**config.mk**
```make
export PLATFORM = asap7
export DESIGN_NAME = levelsync_filt_vec
export DESIGN_NICKNAME = d
export VERILOG_FILES = /design/src/rtl/levelsync_filt_vec.sv
export SDC_FILE = /design/constraint.sdc
export NUM_CORES = 1
export LEC_CHECK = 0
export BUFFER_PORTS_ARGS = -buffer_cell BUFx3_ASAP7_75t_R
export CAP_MARGIN = 25
export CORE_AREA = 1 1 5.1 5.3
export CORNER = BC
export CTS_BUF_LIST = BUFx16f_ASAP7_75t_R
export DETAILED_ROUTE_END_ITERATION = 10
export DIE_AREA = 0 0 6.1 6.3
export GPL_ROUTABILITY_DRIVEN = 0
export SLEW_MARGIN = 30
export SYNTH_ARGS = -nofsm -noshare
export SYNTH_HDL_FRONTEND = slang
export SYNTH_SLANG_ARGS = --single-unit
```
**constraint.sdc**
```tcl
# times in ps, capacitances in fF
create_clock -name clk_dest -period 86 [get_ports clk_dest]
set_input_delay 12.9 -clock clk_dest [delete_from_list [all_inputs] [get_ports clk_dest]]
set_output_delay 12.9 -clock clk_dest [all_outputs]
set_load 0.5 [all_outputs]
```
**src/rtl/levelsync_filt_vec.sv**
```systemverilog
// Multi-channel level synchronizer for the clk_dest domain.
// Per channel: sync chain, optional glitch filter, registered edge pulses.
module levelsync_filt_vec #(
  parameter int               WIDTH         = 1,
  parameter int               STAGES        = 2,
  parameter int               FILTER_CYCLES = 0,
  parameter logic [WIDTH-1:0] RESET_VALUE   = '0,
  parameter logic [WIDTH-1:0] SET_VALUE     = '1
) (
  input  logic             clk_dest,
  input  logic             rst_dest,
  input  logic [WIDTH-1:0] set_dest,
  input  logic [WIDTH-1:0] src_data,
  output logic [WIDTH-1:0] dest_data,
  output logic [WIDTH-1:0] dest_rise,
  output logic [WIDTH-1:0] dest_fall,
  output logic [WIDTH-1:0] dest_busy
);

  localparam int CW =
    (FILTER_CYCLES > 0) ? $clog2(FILTER_CYCLES + 1) : 1;
  localparam logic [CW-1:0] FILT = CW'(FILTER_CYCLES);

  for (genvar i = 0; i < WIDTH; i++) begin : g_ch
    logic [STAGES-1:0] s_q, s_d;
    logic [CW-1:0]     cnt_q, cnt_d;
    logic              data_q, data_d;
    logic              rise_q, rise_d;
    logic              fall_q, fall_d;
    logic              sync;

    assign sync = s_q[STAGES-1];

    always_comb begin
      s_d    = {s_q[STAGES-2:0], src_data[i]};
      cnt_d  = cnt_q;
      data_d = data_q;
      rise_d = 1'b0;
      fall_d = 1'b0;
      if (set_dest[i]) begin
        s_d    = {STAGES{SET_VALUE[i]}};
        data_d = SET_VALUE[i];
        cnt_d  = '0;
      end else if (sync == data_q) begin
        cnt_d  = '0;
      end else if (cnt_q < FILT) begin
        cnt_d  = cnt_q + CW'(1);
      end else begin
        // Filter satisfied: take the new level and flag its direction
        data_d = sync;
        cnt_d  = '0;
        rise_d = sync;
        fall_d = ~sync;
      end
    end

    always_ff @(posedge clk_dest) begin
      if (rst_dest) begin
        s_q    <= {STAGES{RESET_VALUE[i]}};
        cnt_q  <= '0;
        data_q <= RESET_VALUE[i];
        rise_q <= 1'b0;
        fall_q <= 1'b0;
      end else begin
        s_q    <= s_d;
        cnt_q  <= cnt_d;
        data_q <= data_d;
        rise_q <= rise_d;
        fall_q <= fall_d;
      end
    end

    assign dest_data[i] = data_q;
    assign dest_rise[i] = rise_q;
    assign dest_fall[i] = fall_q;
    assign dest_busy[i] = |cnt_q;
  end

endmodule

```
# Yosys cells after proc, flatten, opt, wreduce, memory -nomap -nowiden
# Index checks and enable logic that the tools add are counted.
totals:
  output_inout_bits: 4
  input_bits: 4
  word_cells: 11
  regBits: 5
op_classes:
  n_reduce_logical: 1
  eq_ne: 2
  bitwise_logic: 1
  n_mux: 3
op_table:
  columns: ["operator", "n"]
  rows:
  - ["OR reduction 3 bit", 1]
  - ["two-way mux 1 bit", 2]
  - ["two-way mux 2 bit", 1]
  - ["inequality test 2 bit, second input constant", 1]
  - ["== test 1 bit", 1]
  - ["inverter 1 bit", 1]

# Depth between registers and ports, before layout
# Gate-level depths: netlist (run 1).
logic_depth:
  word_depth: 3
  depth_mapped: 2
  mapped_depth_nobuf: 2

# Worst setup path before layout (run 1)
# OpenSTA, ideal clock, no wires.
synth_path:
  path_kind: "reg2reg"
  from: "register g_ch[0].s_q[1]"
  to: "register g_ch[0].rise_q (netlist: dest_rise)"
  n_path_buf: 0
  setup_ps: 15.2
  path_slack_ps: 7.4
  arrival_ps: 63.4
  stages_incl_launch_ff: 3
  required_time_ps: 70.8
  cell_sequence: "DFFHQNx1 -> INVx1 -> AND3x2"
synth_between:
  elab_chain_cells: 2
synth_rtl:
  columns: ["item", "line_no", "rtl"]
  rows:
  - ["start: declaration", "25", "logic [STAGES-1:0] s_q, s_d;"]
  - ["start signal: assignment", "59", "s_q <= {STAGES{RESET_VALUE[i]}};"]
  - ["== test 1 bit", "44", "end else if (sync == data_q) begin"]
  - ["OR reduction 3 bit (no line)", null, null]
  - ["end signal: assignment", "68", "rise_q <= rise_d;"]
  - ["end: declaration", "28", "logic rise_q, rise_d;"]
# Several ways; a longest one is shown, not always the timed one.
# A chain may end at the register's enable or synchronous reset.

# Final worst setup path (run 1)
layout_path:
  from: "register g_ch[0].data_q (netlist: dest_data)"
  to: "output dest_data"
layout_lines:
  columns: ["item", "line_no", "rtl"]
  rows:
  - ["start: declaration", "27", "logic data_q, data_d;"]
  - ["start signal: assignment", "61", "data_q <= RESET_VALUE[i];"]
  - ["start signal: assignment", "67", "data_q <= data_d;"]
  - ["end: declaration", "14", "output logic [WIDTH-1:0] dest_data,"]
# No word-level cell between the ends.

==> metrics.yaml, run 1 <==
cp_max_fo: 2
clkPwrFrac: 0.763
cts_buffers: 3
switching_share: 0.150
grt_pass1_wl_um: 60
yosys.area.top_type: "DFFHQNx1"
io_buffer_count: 6
powerDensity_nw_per_um2: 100000
clkTransAtPathRegs_ps: 5
die_h_um: 6.30
violations: "negative setup slack"
synth_comb_area_leader: "simple AND/OR/NAND/NOR gates"
synth-adder-area-share: 0
syn_area_per_cell_um2: 0.132
nFillCells: 87
p_int_mw: 0.427
nets: 35
synth_compound_area_frac: 0.122
grt_max_degree: 5
area_growth_pct: 100
synth_top_area_frac: 0.581
synth_area_leaders: "DFFHQNx1 58%, OA21x2 12%, INVx1 8.7%"
dr_wl_m4_um: 11
slew_headroom: 0.933
wl_per_cell_um: 0.617
via_count: 160
critPathCaptureType: "output pin"
synth_cells: 19
worst_slew_pin_slew_ps: 21.6
worst_slack_ps: -12.5
synthTopCellsByCount: "5 x DFFHQNx1, 5 x INVx1, 3 x OA21x2"
drive_gt1_frac: 0.600
detail-route-antenna-nets: 0
fin_crit_sh: 1.14
synth-seq-area-share: 0.581
antenna-diode-count: 0
skew_ps: 0.608
synth_ff_type: "DFFHQNx1"
fin_crit_ps: 98.5
syn_nets: 23
start_kind: "flop"
hold_violations: 0
start_util: 0.153
yosysWarnings: 1
fin_cells: 60
cp.arrival_ps: 86
dr.pass1.iters: 1
power_mw: 0.503
rows: 15
drc: 0
cts_max_level: 1
post_cts_resized: 0
synth_xor_area_frac: 0
drt-initial-drc-count: 0
rsz0062_at_grt: "yes"
via_per_inst: 2.67
path_class: "flop to output pin"
m2Wirelength_um: 13
ir_drop_uv: 35200
clk_path_buf_depth: 2
maxSlewViolCount: 0
clk_latency_ps: 26
status: "complete, but fails checks"
grt_pass1_vias: 166
synthSimpleGateAreaFrac: 0.140
maxCapViolations: 0
cts_tree: "done"
die_x_um: 6.10
pwr-share-comb: 0.047
post-route-cell-area_um2: 5.02
hpwl_um: 29.7
leakage_nw: 2.94
ios: 8
hold_path.class: "primary input to flop"
placed_cells_incl_taps: 54
setup_viol: 4
netlist-cell-type-count: 8
sequentialPowerShare: 0.189
wl_m3_um: 12
clockRootBuffer: "BUFx16f"
fin_util: 0.306
p_switching_mw: 0.0756
ys_ff_latch: 5
placed_cell_area_um2: 3.83
grt_use_total: 0.0150
synth-async-reset-ratio: 0
gr-total-overflow: 0
fmax_ghz: 10.2
critPathRequiredTime_ps: 73
cts.sinks: 5
core-area_um2: 16.4
die-area_um2: 38.4
regArea_um2: 1.46
synth_area_um2: 2.51
routed_wl_um: 37
multi_input_area_um2: 0.656
## critical path: stages, from the launching register on
cell and delay, ps:
DFFHQNx1 40, INVx2 7, BUFx3 12
## path summary, 6_finish.rpt
kind                                     start  slack, ps  cells after the start             end
worst min register to register  g_ch[0].s_q[1]         39                      1       dest_fall
worst max-delay path                 dest_data        -12                      2       dest_data
worst min-delay path                  src_data          2                      2  g_ch[0].s_q[0]
worst max register to register       dest_data         -3                      3       dest_fall
## power by group through the flow
stage	Clock, mW	Sequential [mW]	Combinational [mW]
after floorplan	0	0.0962	0.0109
after global placement	0	0.0964	0.0200
after detailed placement	0	0.0965	0.0202
after CTS	0.386	0.0952	0.0239
after global routing	0.392	0.0954	0.0251
final	0.384	0.0952	0.0237
## metrics by stage
step	setup WS [ps]	TNS, ps	hold slack, ps
after floorplan	7.38	0	18.0
after global placement	4.62	0	28.8
after detailed placement	4.85	0	29.0
after CTS	-12.4	-25.0	1.48
after global routing	-14.8	-33.7	1.41
final	-12.5	-24.8	1.51
## routing by layer
| metal | GRT usage | up-vias | part of all wire |
|---|---|---|---|
| M1 | - | 74 | - |
| M2 | 0.0235 | 73 | 0.35 |
| M3 | 0.0187 | 12 | 0.32 |
| M4 | 0.0367 | 1 | 0.30 |
| M5 | 0 | 0 | 0 |
| M6 | 0 | 0 | 0 |
| M7 | 0 | - | 0 |
## layout by cell type (no fill, tap or decap), drive strengths merged
| cell type | netlist | final |
|---|---|---|
| DFFHQN | 5 | 5 |
| TIELO | 1 | 1 |
| AND3 | 2 | 2 |
| INV | 6 | 7 |
| OA21 | 3 | 3 |
| NOR2 | 1 | 1 |
| BUF | 1 | 11 |
## logic make-up (layout without fill, tap and decap cells)
group                  Yosys count  in the layout
AOI/OAI and AO/OA                3              3
and+or+nand+nor                  3              3
other                            1              1
DFF                              5              5
buffers and inverters            7             18
## state kept, by name, indices dropped and copies added (netlist names)
register and flops:
g_ch.s_q 2, dest_data 1, dest_fall 1, dest_rise 1
## what timing repair did
action                                  4_1_cts  5_1_grt
setup buffers                                 2        1
endpoints found under the setup margin        3        5
pin swaps                                     0        0
hold buffers                                  0        0
## layout make-up
type	instances	area share
repair buffers	8	0.140
inverters	6	0.0552
clock inverters	1	0.00872
clock buffers	3	0.192
well taps	30	0.174
tie cells	1	0.00872
multi-input cells	6	0.131
flip-flops and latches	5	0.291
Power figures use the tool's default switching activity.
==> run 2, diff against run 1 <==
--- a/config.mk
+++ b/config.mk
@@ -5,6 +5,7 @@
 export SDC_FILE = /design/constraint.sdc
 export NUM_CORES = 1
 export LEC_CHECK = 0
+export ABC_AREA = 1
 export BUFFER_PORTS_ARGS = -buffer_cell BUFx3_ASAP7_75t_R
 export CAP_MARGIN = 25
 export CORE_AREA = 1 1 5.1 5.3
==> run 2 against run 1 <==
  * The run still ends with negative setup slack unresolved
  * Critical path depth did not move
  * Register-to-register slack improved by 4 ps
  * Power rose by 0.83%
  * Area after synthesis rose by 9.3%
  * Combinational power rose by 17%
  * Non-clock buffer count rose by 1
  * Critical path type unchanged
==> metrics.yaml, run 2 <==
setup_viol: 3
die_x_um: 6.10
critPathCaptureType: "output pin"
placed_cells_incl_taps: 57
ys_ff_latch: 5
start_util: 0.167
rsz0062_at_grt: "yes"
leakage_nw: 3.14
critPathRequiredTime_ps: 73
hpwl_um: 31
synth_cells: 21
die_h_um: 6.30
yosysWarnings: 1
worstHoldStart: "src_data"
synth_area_leaders: "DFFHQNx1 53%, NAND3x1 12%, OA21x2 11%"
maxSlewViolCount: 0
synth_ff_type: "DFFHQNx1"
fin_crit_ps: 98.5
grt_pass1_vias: 184
syn_nets: 25
ios: 8
hold_buffers: 0
synth_top_area_frac: 0.532
fmax_ghz: 10.2
final_cell_mix: "9 x BUFx3, 6 x INVx1, 5 x DFFHQNx1"
clockRootBuffer: "BUFx16f"
wl_per_cell_um: 0.603
largest_register_ffs: 2
hold_violations: 0
clk_path_buf_depth: 2
routed_wl_um: 38
grt_max_degree: 5
final_common_cell: "BUFx3"
cts_tree: "done"
grt_use_total: 0.0169
maxCapViolations: 0
nets: 38
drive_gt1_frac: 0.576
synth-async-reset-ratio: 0
fin_crit_sh: 1.14
path_class: "flop to output pin"
hold_path.class: "primary input to flop"
powerDensity_nw_per_um2: 94900
grt_pass1_wl_um: 66
drc: 0
area_growth_pct: 94.7
dr.pass1.iters: 2
skew_ps: 0.687
fin_cells: 63
via_count: 174
via_per_inst: 2.76
status: "complete, but fails checks"
ir_drop_uv: 18800
die-area_um2: 38.4
synthTopCellsByCount: "5 x DFFHQNx1, 5 x INVx1, 3 x INVx2, 3 x OA21x2, 2 x NAND3x1"
cp.arrival_ps: 86
worst_slew_pin_slew_ps: 21.5
cp_max_fo: 2
synth_area_um2: 2.74
gr-total-overflow: 0
antenna-diode-count: 0
startpoint: "dest_data"
clkTransAtPathRegs_ps: 5
rows: 15
start_kind: "flop"
cts_max_level: 1
syn_area_per_cell_um2: 0.131
r2r-start: "dest_data"
regMostFlops: "g_ch.s_q"
slew_headroom: 0.933
drt-initial-drc-count: 10
nFillCells: 91
core-area_um2: 16.4
io_buffer_count: 6
clk_latency_ps: 26
post_cts_resized: 0
detail-route-antenna-nets: 0
synth-seq-area-share: 0.532
netlist-cell-type-count: 8
cts_buffers: 3
power_mw: 0.507
cts.sinks: 5
violations: "negative setup slack"
worst_slack_ps: -12.5
yosys.area.top_type: "DFFHQNx1"
## run 2: worst paths after layout
check | slack, ps | cells after the start | end
setup reg to reg | 0.9 | 4 | dest_fall
setup / recovery | -12 | 2 | dest_data
hold reg to reg | 44 | 2 | g_ch[0].s_q[1]
hold / removal | 2 | 2 | g_ch[0].s_q[0]
## run 2: power by group
| group | internal, mW | switching [mW] | leakage, nW |
|---|---|---|---|
| sequential | 0.0930 | 0.00227 | 0.797 |
| clock | 0.319 | 0.0648 | 0.995 |
| combinational | 0.0162 | 0.0114 | 1.35 |
| total | 0.428 | 0.0785 | 3.14 |
## run 2: metrics by stage
| step | worst slack [ps] | hold slack [ps] | cell area (um2) | util | setup TNS [ps] |
|---|---|---|---|---|---|
| after floorplan | 3.77 | 18.0 | 2.74 | - | 0 |
| after global placement | 5.54 | 28.8 | 4.16 | 0.253 | 0 |
| after CTS | -12.7 | 1.29 | 5.34 | 0.325 | -23.8 |
| final | -12.5 | 1.64 | 5.34 | 0.325 | -22.0 |
| after global routing | -16.2 | 1.02 | 5.34 | 0.325 | -32.9 |
| after detailed placement | 5.02 | 28.9 | 4.16 | 0.253 | 0 |
## run 2: cell families (layout without fill, tap and decap cells)
kind of cell	Yosys count	count (layout)	synth area share
AND/OR/NAND/NOR	3	3	0.170
AO/OA/AOI/OAI	3	3	0.112
other	1	1	0.0160
buffers and inverters	9	21	0.170
flip-flops	5	5	0.532
## run 2: metal layers
layer	global-route usage	wire length [um]
M2	0.0266	15
M3	0.0236	14
M4	0.0333	8
M5	0.00435	0
M6	0	0
M7	0	0
## run 2: final cells by class
type | count | area (um2) | share of cell area
sequential | 5 | 1.46 | 0.273
tap | 30 | 0.875 | 0.164
clock buffer | 3 | 0.962 | 0.180
tie | 1 | 0.0437 | 0.00820
timing repair buffer | 9 | 0.787 | 0.148
multi-input combinational | 6 | 0.773 | 0.145
inverter | 8 | 0.394 | 0.0738
clock inverter | 1 | 0.0437 | 0.00820
## run 2: what timing repair did
action | in CTS | in global routing
cloned | 0 | 0
endpoints found under the setup margin | 3 | 4
pin swaps | 0 | 1
setup buffers | 2 | 1
## run 2: worst max-delay path, cell delays in order, from the launching register on
cell      delay (ps)
DFFHQNx1          40
INVx2              7
BUFx3             12
==> run 3, diff against run 2 <==
--- a/config.mk
+++ b/config.mk
@@ -5,8 +5,7 @@
 export SDC_FILE = /design/constraint.sdc
 export NUM_CORES = 1
 export LEC_CHECK = 0
-export ABC_AREA = 1
-export BUFFER_PORTS_ARGS = -buffer_cell BUFx3_ASAP7_75t_R
+export BUFFER_PORTS_ARGS = -buffer_cell BUFx2_ASAP7_75t_R
 export CAP_MARGIN = 25
 export CORE_AREA = 1 1 5.1 5.3
 export CORNER = BC
==> run 3 against run 2 <==
  * The flow still finishes with violations (negative setup slack)
  * Die area unchanged
  * Clock skew about the same
  * Clock power about the same
  * Design area down 8.5%
  * Routed wire length down 7.9%
  * Critical path type unchanged
  * Critical endpoint unchanged
  * Largest cell class unchanged
==> metrics.yaml, run 3 (same netlist as run 1, synthesis figures left out) <==
wl_per_cell_um: 0.593
critPathSlowestCell: "DFFHQNx1"
drc: 0
hold_violations: 0
die_x_um: 6.10
grt_use_total: 0.0183
maxSlewViolCount: 0
fin_cells: 59
largest_register_ffs: 2
nFillCells: 79
die_h_um: 6.30
via_count: 155
gr-total-overflow: 0
drt-initial-drc-count: 8
clk_latency_ps: 26
cts_tree: "done"
clkTransAtPathRegs_ps: 5
wl_m3_um: 10
critPathRequiredTime_ps: 73
violations: "negative setup slack"
rsz0062_at_grt: "yes"
regMostFlops: "g_ch.s_q"
powerDensity_nw_per_um2: 102000
drive_gt1_frac: 0.586
maxCapViolations: 0
final_cell_mix: "6 x INVx1, 5 x DFFHQNx1, 4 x BUFx3"
core-area_um2: 16.4
antenna-diode-count: 0
crit_chain: "INVx2 > BUFx3"
status: "complete, but fails checks"
cts_max_level: 1
setup_viol: 4
fin_util: 0.298
rows: 15
detail-route-antenna-nets: 0
worst_slew_pin_slew_ps: 21.3
fmax_ghz: 10.1
hold_buffers: 0
skew_ps: 0.716
ir_drop_uv: 31200
final_common_cell: "INVx1"
area_growth_pct: 94.7
cts.sinks: 5
crit_family: "flip-flops"
die-area_um2: 38.4
worst_slack_ps: -12.9
io_buffer_count: 6
fin_crit_sh: 1.15
path_class: "flop to output pin"
clk_path_buf_depth: 2
start_util: 0.153
cts_buffers: 3
dr.pass1.iters: 2
ios: 8
hold_path.class: "primary input to flop"
cp_max_fo: 2
start_kind: "flop"
placed_cells_incl_taps: 54
m2Wirelength_um: 11
grt_pass1_vias: 168
critPathCaptureType: "output pin"
routed_wl_um: 35
cp.arrival_ps: 86
via_per_inst: 2.63
fin_crit_ps: 98.9
slew_headroom: 0.933
critPathMaxStageDelay_ps: 40
leakage_nw: 2.79
grt_pass1_wl_um: 66
clockRootBuffer: "BUFx16f"
grt_max_degree: 5
dr_wl_m4_um: 12
nets: 34
cp_num_buf_inv: 2
[run 3: cell count changes in the layout (fill, tap and decap cells not counted), sizes merged]
cell   delta
BUF       -2
NAND3     -2
AND3      +2
INV       -2
[run 3: stage by stage]
step	setup TNS (ps)	hold WS (ps)	total power, mW	area (um2)	setup WS (ps)
6_report	-26.0	1.91	0.499	4.88	-12.9
5_1_grt	-36.8	1.42	0.511	4.88	-15.3
4_1_cts	-24.0	1.90	0.500	4.80	-13.3
3_5_place_dp	0	29.7	0.114	3.75	5.73
3_3_place_gp	0	29.6	0.114	3.75	5.65
2_1_floorplan	0	18.0	0.107	2.51	7.38
[run 3: repair_timing]
action,CTS,global route
endpoints found under the setup margin,3,3
setup buffers,0,1
endpoints found under the hold margin,0,0
resized for setup,3,0
[run 3: worst paths after layout]
check / from / to / slack, ps / cells past startpoint
setup / recovery: dest_data / dest_data / -13 / 2
hold / removal: src_data / g_ch[0].s_q[0] / 2 / 2
setup reg to reg: dest_data / dest_fall / -3 / 3
hold reg to reg: g_ch[0].s_q[1] / dest_fall / 38 / 1
[run 3: final cells by class]
type,instances,area (um2),share of cell area
clock buffers,3,0.962,0.197
clock inverters,1,0.0437,0.00896
inverters,6,0.277,0.0567
multi-input cells,6,0.656,0.134
flip-flops and latches,5,1.46,0.299
well taps,30,0.875,0.179
tie cells,1,0.0437,0.00896
repair buffers,7,0.569,0.116
[run 3: per-layer routing]
layer,part of all wire,global-route usage,up-vias
M4,0.34,0.0378,3
M5,0.029,0.0163,0
M7,0,0,-
M1,-,-,72
M2,0.31,0.0256,66
M6,0,0,0
M3,0.29,0.0179,14
[run 3: where the power goes]
part	switching [mW]	internal, mW
Combinational	0.00833	0.0124
Sequential	0.00217	0.0930
Clock	0.0644	0.319
